===== src/rtl/nou_pkg.sv =====
// Shared NoC response types: entry layout, payload bit offsets and the output FSM states.
// Default field widths for transaction id, tile id, error code and NoC response payload.
package nou_pkg;

    localparam int NOU_TID_W  = 8;
    localparam int NOU_TILE_W = 10;
    localparam int NOU_ERR_W  = 5;
    localparam int NOU_RSP_W  = 32;

    localparam int RSP_TILE_LSB   = 0;
    localparam int RSP_STATUS_BIT = 10;
    localparam int RSP_ERR_LSB    = 11;

    typedef struct packed {
        logic [NOU_TID_W-1:0]  tid;
        logic [NOU_TILE_W-1:0] tile_id;
        logic                  status;
        logic [NOU_ERR_W-1:0]  err_code;
    } nou_rsp_entry_t;

    typedef enum logic {
        OBR_IDLE = 1'b0,
        OBR_SEND = 1'b1
    } obr_state_e;

    // An OK response carries no error code, whatever the engine left on the bus.
    function automatic logic [15:0] nou_pack_rsp(input logic [NOU_TILE_W-1:0] tile_id,
                                                 input logic                  status,
                                                 input logic [NOU_ERR_W-1:0]  err_code);
        logic [15:0] r;
        r = '0;
        r[RSP_TILE_LSB +: NOU_TILE_W] = tile_id;
        r[RSP_STATUS_BIT]             = status;
        r[RSP_ERR_LSB +: NOU_ERR_W]   = status ? err_code : '0;
        return r;
    endfunction

endpackage


===== src/rtl/spu_obr_fifo.sv =====
// Sync FIFO of completion entries with reset storage; extra pointer MSB separates full from empty.
// Latency: a push is visible at the head the next cycle. Backpressure: push ignored when full, pop ignored when empty.
module spu_obr_fifo
    import nou_pkg::*;
#(
    parameter int DEPTH = 4
) (
    input  logic           clk,
    input  logic           rstn,
    input  logic           push,
    input  nou_rsp_entry_t push_dat,
    input  logic           pop,
    output nou_rsp_entry_t pop_dat,
    output logic           full,
    output logic           empty
);
    localparam int AW = $clog2(DEPTH);

    logic [AW:0]    wr_ptr_q, wr_ptr_d;
    logic [AW:0]    rd_ptr_q, rd_ptr_d;
    nou_rsp_entry_t mem_q [DEPTH];
    nou_rsp_entry_t mem_d [DEPTH];

    assign empty   = (wr_ptr_q == rd_ptr_q);
    assign full    = (wr_ptr_q[AW] != rd_ptr_q[AW]) && (wr_ptr_q[AW-1:0] == rd_ptr_q[AW-1:0]);
    assign pop_dat = mem_q[rd_ptr_q[AW-1:0]];

    always_comb begin
        mem_d    = mem_q;
        wr_ptr_d = wr_ptr_q;
        rd_ptr_d = rd_ptr_q;
        if (push && !full) begin
            mem_d[wr_ptr_q[AW-1:0]] = push_dat;
            wr_ptr_d                = wr_ptr_q + 1'b1;
        end
        if (pop && !empty) begin
            rd_ptr_d = rd_ptr_q + 1'b1;
        end
    end

    always_ff @(posedge clk or negedge rstn) begin
        if (!rstn) begin
            wr_ptr_q <= '0;
            rd_ptr_q <= '0;
            for (int i = 0; i < DEPTH; i++) begin
                mem_q[i] <= '0;
            end
        end else begin
            wr_ptr_q <= wr_ptr_d;
            rd_ptr_q <= rd_ptr_d;
            mem_q    <= mem_d;
        end
    end

endmodule


===== src/rtl/spu_obr_gen.sv =====
// SPU outbound response generator: queues completions, packs them, drives them to the NoC.
// Latency: 2 cycles from push to ob_rsp_vld when idle. Backpressure: cmpl_rdy = !fifo_full; output held until ob_rsp_rdy.
// SPU_OBR_ERR_CNT_EN adds a saturating count of sent error responses (err_cnt / err_cnt_clr).
module spu_obr_gen
    import nou_pkg::*;
#(
    parameter int DEPTH  = 4,
    parameter int TID_W  = NOU_TID_W,
    parameter int TILE_W = NOU_TILE_W,
    parameter int ERR_W  = NOU_ERR_W,
    parameter int RSP_W  = NOU_RSP_W
) (
    input  logic              clk,
    input  logic              rstn,
    input  logic              cmpl_vld,
    output logic              cmpl_rdy,
    input  logic [TID_W-1:0]  cmpl_tid,
    input  logic [TILE_W-1:0] cmpl_tile_id,
    input  logic              cmpl_status,
    input  logic [ERR_W-1:0]  cmpl_err_code,
    output logic              ob_rsp_vld,
    input  logic              ob_rsp_rdy,
    output logic [TID_W-1:0]  ob_rsp_tid,
    output logic [RSP_W-1:0]  ob_rsp
`ifdef SPU_OBR_ERR_CNT_EN
    ,
    output logic [15:0]       err_cnt,
    input  logic              err_cnt_clr
`endif
);
    obr_state_e     state_q, state_d;
    logic [TID_W-1:0] tid_q, tid_d;
    logic [RSP_W-1:0] rsp_q, rsp_d;
    nou_rsp_entry_t push_dat, head;
    logic           fifo_full, fifo_empty, fifo_pop;

    assign push_dat.tid      = cmpl_tid;
    assign push_dat.tile_id  = cmpl_tile_id;
    assign push_dat.status   = cmpl_status;
    assign push_dat.err_code = cmpl_err_code;
    assign cmpl_rdy          = !fifo_full;

    spu_obr_fifo #(.DEPTH(DEPTH)) u_fifo (
        .clk      (clk),
        .rstn     (rstn),
        .push     (cmpl_vld),
        .push_dat (push_dat),
        .pop      (fifo_pop),
        .pop_dat  (head),
        .full     (fifo_full),
        .empty    (fifo_empty)
    );

    // Output register reloads on the accepting cycle so a busy queue drains one response per cycle.
    always_comb begin
        state_d  = state_q;
        tid_d    = tid_q;
        rsp_d    = rsp_q;
        fifo_pop = 1'b0;
        case (state_q)
            OBR_IDLE: begin
                if (!fifo_empty) begin
                    fifo_pop = 1'b1;
                    state_d  = OBR_SEND;
                end
            end
            OBR_SEND: begin
                if (ob_rsp_rdy) begin
                    if (!fifo_empty) begin
                        fifo_pop = 1'b1;
                    end else begin
                        state_d = OBR_IDLE;
                    end
                end
            end
        endcase
        if (fifo_pop) begin
            tid_d        = head.tid;
            rsp_d        = '0;
            rsp_d[15:0]  = nou_pack_rsp(head.tile_id, head.status, head.err_code);
        end
    end

    always_ff @(posedge clk or negedge rstn) begin
        if (!rstn) begin
            state_q <= OBR_IDLE;
            tid_q   <= '0;
            rsp_q   <= '0;
        end else begin
            state_q <= state_d;
            tid_q   <= tid_d;
            rsp_q   <= rsp_d;
        end
    end

    assign ob_rsp_vld = (state_q == OBR_SEND);
    assign ob_rsp_tid = tid_q;
    assign ob_rsp     = rsp_q;

`ifdef SPU_OBR_ERR_CNT_EN
    logic [15:0] err_cnt_q, err_cnt_d;
    logic        err_hs;

    assign err_hs = ob_rsp_vld && ob_rsp_rdy && rsp_q[RSP_STATUS_BIT];

    always_comb begin
        err_cnt_d = err_cnt_q;
        if (err_cnt_clr) begin
            err_cnt_d = '0;
        end else if (err_hs && (err_cnt_q != 16'hFFFF)) begin
            err_cnt_d = err_cnt_q + 16'd1;
        end
    end

    always_ff @(posedge clk or negedge rstn) begin
        if (!rstn) begin
            err_cnt_q <= '0;
        end else begin
            err_cnt_q <= err_cnt_d;
        end
    end

    assign err_cnt = err_cnt_q;
`endif

endmodule


===== config.mk =====
export PLATFORM = asap7
export DESIGN_NAME = spu_obr_gen
export DESIGN_NICKNAME = d
export VERILOG_FILES = /design/src/rtl/nou_pkg.sv /design/src/rtl/spu_obr_fifo.sv /design/src/rtl/spu_obr_gen.sv
export SDC_FILE = /design/constraint.sdc
export NUM_CORES = 1
export LEC_CHECK = 0
export BUFFER_PORTS_ARGS = -buffer_cell BUFx4_ASAP7_75t_R
export CORE_ASPECT_RATIO = 1.5
export CORE_MARGIN = 1.2
export CORE_UTILIZATION = 45
export CORNER = BC
export CTS_CLUSTER_DIAMETER = 40
export CTS_CLUSTER_SIZE = 10
export DETAILED_ROUTE_END_ITERATION = 12
export GPL_TIMING_DRIVEN = 0
export PLACE_DENSITY = 0.65
export SETUP_SLACK_MARGIN = 40.0
export SYNTH_ARGS = -nofsm -noshare
export SYNTH_HDL_FRONTEND = slang
export SYNTH_SLANG_ARGS = --single-unit

===== constraint.sdc =====
# times in ps, capacitances in fF
create_clock -name clk -period 440 [get_ports clk]
set_input_delay 44 -clock clk [delete_from_list [all_inputs] [get_ports clk]]
set_output_delay 44 -clock clk [all_outputs]
set_load 1 [all_outputs]

=== Word-level counts from Yosys, hierarchy flattened ===
Cells that the tools add are included.

* Add/subtract/negate cells: 2
* Order comparisons: 3
* Eq/ne operators: 3
* Muxes and demuxes: 12
* Bitwise logic cells: 3
* Reduce and logical (&&, ||, !) cells: 6

{| class="wikitable"
|+ Operators by type and width
! kind !! count
|-
| $bwmux W96 || 1
|-
| $mux W24 || 3
|-
| $bmux W24 S2 || 1
|-
| $demux W24 S2 || 1
|-
| $add A3 B1 Y3 const B || 2
|-
| $ge A3 B3 Y1 const B || 2
|-
| $not A2 Y3 || 2
|-
| $mux W5 || 1
|-
| $logic_and A1 B1 Y1 || 4
|-
| $pmux W1 S2 || 2
|-
| $eq A3 B3 Y1 || 1
|-
| $lt A3 B1 Y1 const B || 1
|-
| $mux W1 || 3
|-
| $eq A2 B2 Y1 || 1
|-
| $logic_not A1 Y1 || 2
|-
| $ne A1 B1 Y1 || 1
|-
| $not A1 Y1 || 1
|}

* Register bits: 127
* Bits of input ports: 28
* Output and inout port bits: 42
* Word-level logic and storage cells: 50

=== Longest topological paths before layout ===
Gate-level depths: netlist of run 1.

* Depth after elaboration: 6
* Gate-level depth with buffers: 7
* Mapped depth without buffers: 4

=== By module ===
From an unflattened synthesis of run 1, not the netlist that was laid out.

* Cell total of the unflattened synthesis: 700
* Area total of the unflattened synthesis: 97.103 um^2

{| class="wikitable"
|+ Modules (own cells, without submodules)
! module !! instances !! cells an instance !! area each (um^2)
|-
| spu_obr_fifo || 1 || 568 || 78.586
|-
| spu_obr_gen || 1 || 132 || 18.517
|}

=== Worst setup path before layout of run 1 ===
OpenSTA, ideal clock, no wires.

* Path type: reg-to-reg
* Start: reg u_fifo.rd_ptr_q[0]
* End: reg u_fifo.mem_q[11] (netlist name)
* Setup time: 14.6 ps
* Arrival time: 170.4 ps
* Path slack: 255.0 ps
* Stages on the path, launching flop included: 8
* Path buffers: 3
* Path through: DFFASRHQNx1 BUFx6f XOR2x1 OA31x2 BUFx6f BUFx3 AND3x1 AO21x2

* Longest elaborated chain between the ends: 4

{| class="wikitable"
|+ RTL lines
! item !! line !! source
|-
| start: declaration || spu_obr_fifo.sv:20 || <nowiki>logic [AW:0] rd_ptr_q, rd_ptr_d;</nowiki>
|-
| start signal: assignment || spu_obr_fifo.sv:50 || <nowiki>rd_ptr_q <= rd_ptr_d;</nowiki>
|-
| $eq A2 B2 Y1 || spu_obr_fifo.sv:25 || <nowiki>assign full = (wr_ptr_q[AW] != rd_ptr_q[AW]) && (wr_ptr_q[AW-1:0] == rd_ptr_q[AW-1:0]);</nowiki>
|-
| $logic_and A1 B1 Y1 || spu_obr_fifo.sv:25 ||
|-
| $logic_not A1 Y1 || spu_obr_fifo.sv:32 || <nowiki>if (push && !full) begin</nowiki>
|-
| $logic_and A1 B1 Y1 || spu_obr_fifo.sv:32 ||
|-
| end signal: assignment || spu_obr_fifo.sv:51 || <nowiki>mem_q <= mem_d;</nowiki>
|-
| end: declaration || spu_obr_fifo.sv:21 || <nowiki>nou_rsp_entry_t mem_q [DEPTH];</nowiki>
|}

No other way between the ends.
A chain may end at the register's enable or synchronous reset.

=== Final worst setup path of run 1 ===
* Start: reg u_fifo.rd_ptr_q[0]
* End: out cmpl_rdy

* Longest elaborated chain between the ends: 3

{| class="wikitable"
|+ RTL lines
! item !! line !! source
|-
| $eq A2 B2 Y1 || spu_obr_fifo.sv:25 ||
|-
| $logic_and A1 B1 Y1 || spu_obr_fifo.sv:25 ||
|-
| $logic_not A1 Y1 || spu_obr_gen.sv:41 || <nowiki>assign cmpl_rdy = !fifo_full;</nowiki>
|-
| end: declaration || spu_obr_gen.sv:16 || <nowiki>output logic cmpl_rdy,</nowiki>
|}

No other way between the ends.

==> impl_metrics.json, run 1 <==
{
  "cts_tree": "built",
  "crit_start": "u_fifo.rd_ptr_q[0]",
  "fin_ws_ps": 200.6,
  "postRouteAntennaNets": 0,
  "synth_seq_cells": 127,
  "worstPathArrival_ps": 195,
  "crit_required_ps": 396,
  "clockBufferDepth": 2,
  "start_util_pct": 45.74,
  "p_total_mw": 2.840,
  "drt_wl_total_um": 2247,
  "finalMaxSlewViolations": 0,
  "critical_path_class": "flip-flop to output pin",
  "dieArea_um2": 295.1,
  "reg2reg_from": "u_fifo.rd_ptr_q[0]",
  "routed-wl-m4_um": 200,
  "cts_max_level": 4,
  "avgSynthCellArea_um2": 0.1469,
  "fin_area_um2": 119.9,
  "grt_overflow": 0,
  "ir_worst_vdd_uv": 5451,
  "synth_cell_types": 31,
  "min_period_over_period_pct": 54.41,
  "setup_tns_ps": 0,
  "route.m3.wl_um": 1204,
  "min_period_ps": 239.4,
  "finalSetupViolCount": 0,
  "skew_ps": 3.878,
  "postSynthCellCount": 665,
  "dr.pass1.iters": 6,
  "worstMarginPinSlew_ps": 93.61,
  "rows": 66,
  "endpoint_kind": "output pin",
  "rr_worst_depth": 7,
  "die_width_um": 14.43,
  "grtUsageTotal_pct": 9.434,
  "synthTopCellsByArea": "DFFASRHQNx1 (49%), OA21x2 (7.0%), OR3x1 (6.1%)",
  "final_nets": 925,
  "area_growth_pct": 22.71,
  "wl_per_cell_um": 2.156,
  "fin_util_pct": 56.13,
  "syn_area_um2": 97.72,
  "leakage_nw": 57.82,
  "io_buffers": 53,
  "clk-insertion-delay-late_ps": 63,
  "cap_violations": 0,
  "gp_congestion": 0.5724,
  "hold_class": "primary input to flip-flop",
  "worstPathMaxFanout": 10,
  "root_buffer": "BUFx4",
  "wl_m2_um": 784,
  "yosysTopAreaCell": "DFFASRHQNx1",
  "yosysTopAreaCellShare_pct": 49.27,
  "yosysSeqAreaShare_pct": 49.27,
  "ys_dominant_reg_cell": "DFFASRHQNx1",
  "cts_setup_buffers": 0,
  "endpoint": "cmpl_rdy",
  "vias": 6954,
  "clkTransAtPathRegs_ps": 13,
  "finalHoldViolCount": 0,
  "antennaDiodeCount": 0,
  "r2r_setup_slack_ps": 234,
  "die_h_um": 20.45,
  "outcome": "finished clean",
  "final_cell_mix": "DFFASRHQNx1 (127), TIEHIx1 (127), INVx1 (103)",
  "final_layout_size_suffix_gt1_share_pct": 36.81,
  "rsz0062_at_grt": "false",
  "io_pins": 70,
  "hpwl_um": 1558,
  "cts_buffers": 17,
  "first_global_vias": 6387,
  "cts.sinks": 127,
  "fmax_ghz": 4.177,
  "final-instance-count-excl-fill": 1042,
  "dp_slack_ps": 239.6,
  "fin_worst_hold_slack_ps": 2.203,
  "worst_slew_margin_rel_pct": 70.75,
  "core_um2": 213.6,
  "grt_max_degree": 128,
  "grt_pass1_wl_um": 3454,
  "rr_endpoint": "u_fifo.mem_q[6]",
  "drt-initial-drc-count": 133,
  "ys.warnings.count": 1,
  "route.detailed.drc": 0,
  "async_reset_ff_share_pct": 100.0,
  "powerDensity_nw_per_um2": 23680,
  "dp_cells": 991,
  "critPathLaunchType": "flip-flop",
  "vias_per_cell": 6.674,
  "dpl_cell_area_um2": 113.1
}
how the worst min path moves through the flow:
stage                          start               end  slack, ps  cells past startpoint
global route             cmpl_tid[6]  u_fifo.mem_q[70]       0.02                      2
global placement          ob_rsp_vld        ob_rsp_vld         38                      1
detailed placement        ob_rsp[15]        ob_rsp[15]         38                      1
floorplan                       rstn         ob_rsp[0]         27                      0
finish               cmpl_tile_id[0]  u_fifo.mem_q[54]          2                      2
CTS                 cmpl_err_code[2]  u_fifo.mem_q[50]        0.3                      2
routing by layer:
| layer | GRT usage (%) | share of wire, % |
|---|---|---|
| M2 | 20.05 | 35 |
| M3 | 20.71 | 54 |
| M4 | 2.275 | 8.9 |
| M5 | 2.735 | 2.6 |
| M6 | 0 | 0 |
| M7 | 0 | 0 |
report_power, final:
group / internal (mW) / switching [mW] / leakage [nW]
Clock: 0.259 / 0.199 / 4.40
Combinational: 0.772 / 0.714 / 38.4
Sequential: 0.771 / 0.124 / 15.1
synth_stat cells, types with 15 or more instances:
master       count
OA21x2          67
AO21x2          23
AND3x1          25
NAND2x1         40
BUFx6f          17
AO21x1          26
BUFx2           42
AOI21x1         25
INVx1          103
AND2x2          15
OR3x1           68
DFFASRHQNx1    127
OA211x2         36
sequential cells by signal, indices dropped and copies added, names as in the netlist:
register,count
u_fifo.mem_q,96
u_fifo.wr_ptr_q,3
ob_rsp_tid,8
ob_rsp,16
ob_rsp_vld,1
u_fifo.rd_ptr_q,3
critical path, cell delays in order (launching register included):
cell,delay [ps]
DFFASRHQNx1,50
BUFx6f,21
XOR2x1,20
OR3x1,22
BUFx4,19
timing repair:
| item | 4_1_cts | 5_1_grt |
|---|---|---|
| hold buffers | 1 | 16 |
| gates resized for setup | 0 | 0 |
| hold endpoints to repair | 1 | 18 |
final cells by class:
class	instances	area (um2)
Clock buffer	20	3.849
Tie cell	143	6.255
Inverter	103	4.505
Buffer	66	6.211
Fill cell	1104	93.72
Multi-Input combinational cell	367	38.77
Sequential cell	127	48.14
Clock inverter	12	1.035
Timing Repair Buffer	72	7.290
Tap cell	132	3.849
kinds of logic after synthesis:
group,synth area share [%]
XOR/XNOR,1.701
AO/OA/AOI/OAI,24.04
other,0.08953
AND/OR/NAND/NOR,13.94
buffers and inverters,10.97
flip-flops,49.27
Power figures use the tool's default switching activity.
==> run 2, diff against run 1 <==
--- a/config.mk
+++ b/config.mk
@@ -5,6 +5,7 @@
 export SDC_FILE = /design/constraint.sdc
 export NUM_CORES = 1
 export LEC_CHECK = 0
+export ABC_AREA = 1
 export BUFFER_PORTS_ARGS = -buffer_cell BUFx4_ASAP7_75t_R
 export CORE_ASPECT_RATIO = 1.5
 export CORE_MARGIN = 1.2
@@ -14,7 +15,6 @@
 export CTS_CLUSTER_SIZE = 10
 export DETAILED_ROUTE_END_ITERATION = 12
 export GPL_TIMING_DRIVEN = 0
-export PLACE_DENSITY = 0.65
 export SETUP_SLACK_MARGIN = 40.0
 export SYNTH_ARGS = -nofsm -noshare
 export SYNTH_HDL_FRONTEND = slang
==> constraint.sdc (replaced) <==
# times in ps, capacitances in fF
create_clock -name clk -period 250 [get_ports clk]
set_input_delay 25 -clock clk [delete_from_list [all_inputs] [get_ports clk]]
set_output_delay 25 -clock clk [all_outputs]
set_load 1 [all_outputs]
==> impl_metrics.json, run 2 <==
{
  "outcome": "finished clean",
  "fin_area_um2": 146.1,
  "fin_util_pct": 55.80,
  "rr_worst_depth": 10,
  "finalSetupViolCount": 0,
  "grt_pass1_wl_um": 4223,
  "top_register": "u_fifo.mem_q",
  "clockBufferDepth": 2,
  "yosysTopAreaCellShare_pct": 40.06,
  "ys.warnings.count": 1,
  "nFillCells": 1545,
  "start_util_pct": 45.90,
  "cts.sinks": 127,
  "worstPathArrival_ps": 182,
  "dp_slack_ps": 28.96,
  "synthTopCellsByArea": "DFFASRHQNx1 (40%), NAND3x1 (13%), NAND2x1 (12%)",
  "dr.pass1.iters": 4,
  "critPathLaunchType": "flip-flop",
  "ir_worst_vdd_uv": 10950,
  "cap_violations": 0,
  "worstPathMaxFanout": 2,
  "ys_top_cells_by_count": "NAND2x1 (167), INVx1 (129), DFFASRHQNx1 (127)",
  "largest_register_ffs": 96,
  "die_width_um": 15.74,
  "setup_tns_ps": 0,
  "powerDensity_nw_per_um2": 39090,
  "grtUsageTotal_pct": 9.744,
  "worstPathCellList": "BUFx3, XOR2x1, NOR2x1, NAND2x1, BUFx4f",
  "rsz0062_at_grt": "true",
  "final_cell_mix": "NAND2x1 (167), INVx1 (127), DFFASRHQNx1 (127), TIEHIx1 (127), BUFx2 (122)",
  "min_period_ps": 206.7,
  "cts_buffers": 17,
  "synth_cell_types": 25,
  "rows": 73,
  "hpwl_um": 1923,
  "ys_dominant_reg_cell": "DFFASRHQNx1",
  "synth_seq_cells": 127,
  "postSynthCellCount": 878,
  "final-instance-count-excl-fill": 1298,
  "grt_overflow": 0,
  "rr_endpoint": "u_fifo.mem_q[45]",
  "clk-insertion-delay-late_ps": 63,
  "p_total_mw": 5.710,
  "drt_wl_total_um": 2746,
  "synth.most_common_cell": "NAND2x1",
  "fmax_ghz": 4.838,
  "cts_tree": "built",
  "yosysSeqAreaShare_pct": 40.06,
  "fin_worst_hold_slack_ps": 0.7330,
  "io_buffers": 29,
  "syn_area_um2": 120.2,
  "critical_path.slowest_cell": "DFFASRHQNx1",
  "leakage_nw": 71.68,
  "reg2reg_from": "u_fifo.rd_ptr_q[1]",
  "core_um2": 261.8,
  "postRouteAntennaNets": 0,
  "dpl_cell_area_um2": 133.6,
  "fin_ws_ps": 43.31,
  "route.detailed.drc": 0,
  "hold_class": "primary input to async pin",
  "final_nets": 1171,
  "wl_per_cell_um": 2.116,
  "finalHoldViolCount": 0,
  "crit_required_ps": 225,
  "cp_slowest_stage_delay_ps": 44,
  "min_period_over_period_pct": 82.68,
  "endpoint_kind": "output pin",
  "finalMaxSlewViolations": 0,
  "vias_per_cell": 6.253,
  "dieArea_um2": 352.9,
  "async_reset_ff_share_pct": 100.0,
  "first_global_vias": 7524,
  "area_growth_pct": 21.56,
  "drt-initial-drc-count": 93,
  "dp_cells": 1194,
  "gp_congestion": 0.5688,
  "critical_path_class": "flip-flop to output pin",
  "r2r_setup_slack_ps": 44,
  "skew_ps": 3.391,
  "antennaDiodeCount": 0,
  "final_common_cell": "NAND2x1",
  "final_layout_size_suffix_gt1_share_pct": 23.96,
  "worst_slew_margin_rel_pct": 70.28,
  "clkTransAtPathRegs_ps": 11,
  "grt_max_degree": 128,
  "worstMarginPinSlew_ps": 95.10,
  "io_pins": 70,
  "root_buffer": "BUFx4",
  "vias": 8116,
  "die_h_um": 22.42,
  "avgSynthCellArea_um2": 0.1369,
  "yosysTopAreaCell": "DFFASRHQNx1",
  "cts_max_level": 4
}
-- run 2: cell types whose count changed after synthesis, sizes merged, moves of 9 or more --
cell   change
INV       +29
OAI21    +103
OA21      -67
AND3      -25
OR3       -68
OA211     -36
NAND2    +127
BUF       +35
NOR2      +30
OAI22     +24
AND2       +9
AO211     -12
NAND3     +96
AOI21     -24
-- run 2: routing by layer --
metal	GRT usage [%]	wire, um	vias to the layer above
M4	1.968	164	48
M5	2.800	63	0
M1	-	-	3093
M7	0	0	-
M6	0	0	0
M3	21.15	1480	314
M2	21.33	1037	4661
-- run 2: cell type report --
type / count / area (um2) / share of cell area [%]
Buffer: 101 / 9.419 / 6.447
Clock buffer: 28 / 4.782 / 3.273
Inverter: 132 / 5.847 / 4.002
Multi-Input combinational cell: 516 / 57.84 / 39.59
Sequential cell: 127 / 48.14 / 32.95
Tap cell: 146 / 4.257 / 2.914
Tie cell: 143 / 6.255 / 4.281
Timing Repair Buffer: 105 / 9.550 / 6.537
-- run 2: cell families (layout without fill, tap and decap cells) --
| group | after synthesis | after routing | share of synthesized area (%) |
|---|---|---|---|
| flip-flops | 127 | 127 | 40.06 |
| AO/OA/AOI/OAI | 184 | 184 | 17.25 |
| buffers and inverters | 233 | 366 | 11.74 |
| other | 2 | 143 | 0.07279 |
| AND/OR/NAND/NOR | 322 | 322 | 29.50 |
| XOR/XNOR | 10 | 10 | 1.371 |
-- run 2: worst max-delay path by stage --
| stage | from | to | slack, ps | cells after the start |
|---|---|---|---|---|
| global route | u_fifo.wr_ptr_q[1] | cmpl_rdy | 34 | 5 |
| global placement | u_fifo.rd_ptr_q[1] | ob_rsp_tid[4] | 27 | 8 |
| finish | u_fifo.rd_ptr_q[1] | cmpl_rdy | 43 | 5 |
| floorplan | u_fifo.rd_ptr_q[1] | ob_rsp[10] | 59 | 8 |
| detailed placement | u_fifo.rd_ptr_q[1] | ob_rsp_tid[4] | 29 | 8 |
| CTS | u_fifo.wr_ptr_q[0] | u_fifo.mem_q[64] | 36 | 9 |
-- run 2: worst max-delay path: cells and delay by family, from the launching register on --
family / cells / cell delay (ps)
flops: 1 / 44
xor+xnor: 1 / 15
buf+inv: 2 / 32
simple gates: 2 / 27
-- run 2: repair_timing --
item,CTS,global route
setup buffers,4,13
gates cloned,0,3
endpoints found under the hold margin,97,27
pin swaps,1,3
hold buffers,51,3
endpoints found under the setup margin,34,87
gates resized for setup,8,31
-- run 2: power by group --
part	total (mW)	leakage, nW	internal [mW]	switching [mW]
registers	1.41	14.3	1.25	0.166
clock network	0.809	4.34	0.511	0.298
logic	3.49	53.0	1.37	2.12
==> run 3, diff against run 2 <==
--- a/config.mk
+++ b/config.mk
@@ -15,6 +15,7 @@
 export CTS_CLUSTER_SIZE = 10
 export DETAILED_ROUTE_END_ITERATION = 12
 export GPL_TIMING_DRIVEN = 0
+export PLACE_DENSITY = 0.67
 export SETUP_SLACK_MARGIN = 40.0
 export SYNTH_ARGS = -nofsm -noshare
 export SYNTH_HDL_FRONTEND = slang
==> constraint.sdc (replaced) <==
# times in ps, capacitances in fF
create_clock -name clk -period 180 [get_ports clk]
set_input_delay 18 -clock clk [delete_from_list [all_inputs] [get_ports clk]]
set_output_delay 18 -clock clk [all_outputs]
set_load 1 [all_outputs]
==> impl_metrics.json, run 3 (synthesis results as in run 2) <==
{
  "critical_path.slowest_cell": "DFFASRHQNx1",
  "clockBufferDepth": 2,
  "nFillCells": 1413,
  "critPathLaunchType": "flip-flop",
  "hold_class": "primary input to flip-flop",
  "regArea_um2": 48.14,
  "cp_top_family": "buffers and inverters",
  "die_width_um": 15.74,
  "fin_ws_ps": -26.93,
  "finalHoldViolCount": 0,
  "grt_overflow": 0,
  "finalMaxSlewViolations": 0,
  "critical_path_class": "flip-flop to flip-flop",
  "dr.pass1.iters": 4,
  "cp_slowest_stage_delay_ps": 42,
  "largest_register_ffs": 96,
  "min_period_ps": 206.9,
  "fin_util_pct": 63.84,
  "worstPathCellList": "BUFx3, BUFx6f, XNOR2x1, NAND2x2, OAI21x1, BUFx6f, BUFx12f, BUFx12f, OAI21x1, NAND2x1",
  "crit_required_ps": 228,
  "ir_worst_vdd_uv": 15720,
  "clkTransAtPathRegs_ps": 11,
  "drt-initial-drc-count": 140,
  "dpl_cell_area_um2": 134.9,
  "area_growth_pct": 39.09,
  "grt.m2_usage_pct": 20.22,
  "outcome": "finished, violations left",
  "io_buffers": 29,
  "cap_violations": 0,
  "core_um2": 261.8,
  "cts_max_level": 4,
  "failed_checks": "negative setup slack",
  "dieArea_um2": 352.9,
  "leakage_nw": 91.85,
  "setup_tns_ps": -2394,
  "m3_usage_pct": 23.24,
  "endpoint_kind": "flip-flop",
  "first_global_vias": 7862,
  "clk-insertion-delay-late_ps": 64,
  "gp_congestion": 0.5614,
  "grt.busiest_layer": "M3",
  "final_nets": 1277,
  "final_common_cell": "NAND2x1",
  "skew_ps": 4.156,
  "die_h_um": 22.42,
  "vias_per_cell": 6.145,
  "cts_buffers": 17,
  "finalSetupViolCount": 126,
  "io_pins": 70,
  "vias": 8652,
  "postRouteAntennaNets": 0,
  "drt_wl_total_um": 2858,
  "cts.sinks": 127,
  "antennaDiodeCount": 0,
  "fin_worst_hold_slack_ps": 3.000,
  "cp.buffers_inverters": 5,
  "rows": 73,
  "grt_pass1_wl_um": 4306,
  "final_cell_mix": "NAND2x1 (141), DFFASRHQNx1 (127), TIEHIx1 (127)",
  "fin_area_um2": 167.2,
  "hpwl_um": 1893,
  "multiInputGateArea_um2": 61.78,
  "p_total_mw": 9.511,
  "worst_slew_margin_rel_pct": 9.870,
  "final_layout_size_suffix_gt1_share_pct": 34.39,
  "grtUsageTotal_pct": 9.969,
  "cts_tree": "built",
  "root_buffer": "BUFx4",
  "top_register": "u_fifo.mem_q",
  "min_period_over_period_pct": 115.0,
  "wl_per_cell_um": 2.030,
  "start_util_pct": 45.90,
  "rsz0062_at_grt": "true",
  "m4_usage_pct": 2.091,
  "grt_max_degree": 128,
  "worstPathArrival_ps": 255,
  "powerDensity_nw_per_um2": 56890,
  "fmax_ghz": 4.833,
  "route.detailed.drc": 0,
  "worstPathMaxFanout": 8,
  "worstMarginPinSlew_ps": 288.4
}
==> run 3: changes by cell type in the layout (fill, tap and decap cells not counted), moves of 26 or more <==
cell     delta
BUFx3      +44
BUFx4f     +30
NAND2x2    +26
BUFx12f    +28
BUFx6f     +37
NAND2x1    -26
==> run 3: final cells by class <==
cell class / instances / area share [%]
flip-flops and latches: 127 / 28.80
well taps: 146 / 2.547
inverters: 132 / 3.637
plain buffers: 101 / 8.077
clock inverters: 8 / 0.3663
clock buffers: 24 / 2.756
multi-input cells: 516 / 36.96
repair buffers: 211 / 13.12
tie cells: 143 / 3.742
==> run 3: per-stage QoR <==
stage | worst slack [ps] | cells
after detailed placement | -24.99 | 1194
final | -26.93 | 1408
after global placement | -24.53 | 1194
after CTS | -23.77 | 1365
after floorplan | -4.564 | 1019
after global routing | -30.98 | 1408
==> run 3: worst reg2reg max path: cells and delay by family (launching register included) <==
| kind | cells | stage delay [ps] |
|---|---|---|
| XOR/XNOR | 1 | 18 |
| flip-flops | 1 | 42 |
| AO/OA/AOI/OAI | 2 | 23 |
| buffers and inverters | 5 | 91 |
| AND/OR/NAND/NOR | 2 | 17 |
==> run 3: repair_timing <==
action,4_1_cts,5_1_grt
pin swaps,29,72
endpoints found under the setup margin,153,153
cloned,17,7
resized for setup,188,71
hold buffers,62,4
hold endpoints to repair,97,36
setup buffers,60,32
==> run 3: per-layer routing <==
layer / vias up / wire length, um
M2: 4912 / 985
M1: 3294 / -
M4: 52 / 196
M3: 394 / 1614
M5: 0 / 61
M6: 0 / 0
M7: - / 0
==> run 3: report_power, final <==
group	leakage [nW]	total [mW]	switching [mW]	internal [mW]
Sequential	14.3	1.97	0.232	1.74
Clock	4.74	1.19	0.460	0.729
Combinational	72.8	6.35	3.46	2.90
==> run 3: final timing paths <==
check                      slack, ps               end                from  cells after the start
setup / recovery                 -27  u_fifo.mem_q[54]  u_fifo.rd_ptr_q[1]                     10
hold / removal                     3   u_fifo.mem_q[7]     cmpl_tile_id[1]                      5
min in group asynchronous          4        ob_rsp[15]                rstn                      2
max in group asynchronous         92  u_fifo.mem_q[45]                rstn                      2
setup reg to reg                 -27  u_fifo.mem_q[54]  u_fifo.rd_ptr_q[1]                     10
hold reg to reg                   45  u_fifo.mem_q[70]    u_fifo.mem_q[70]                      3
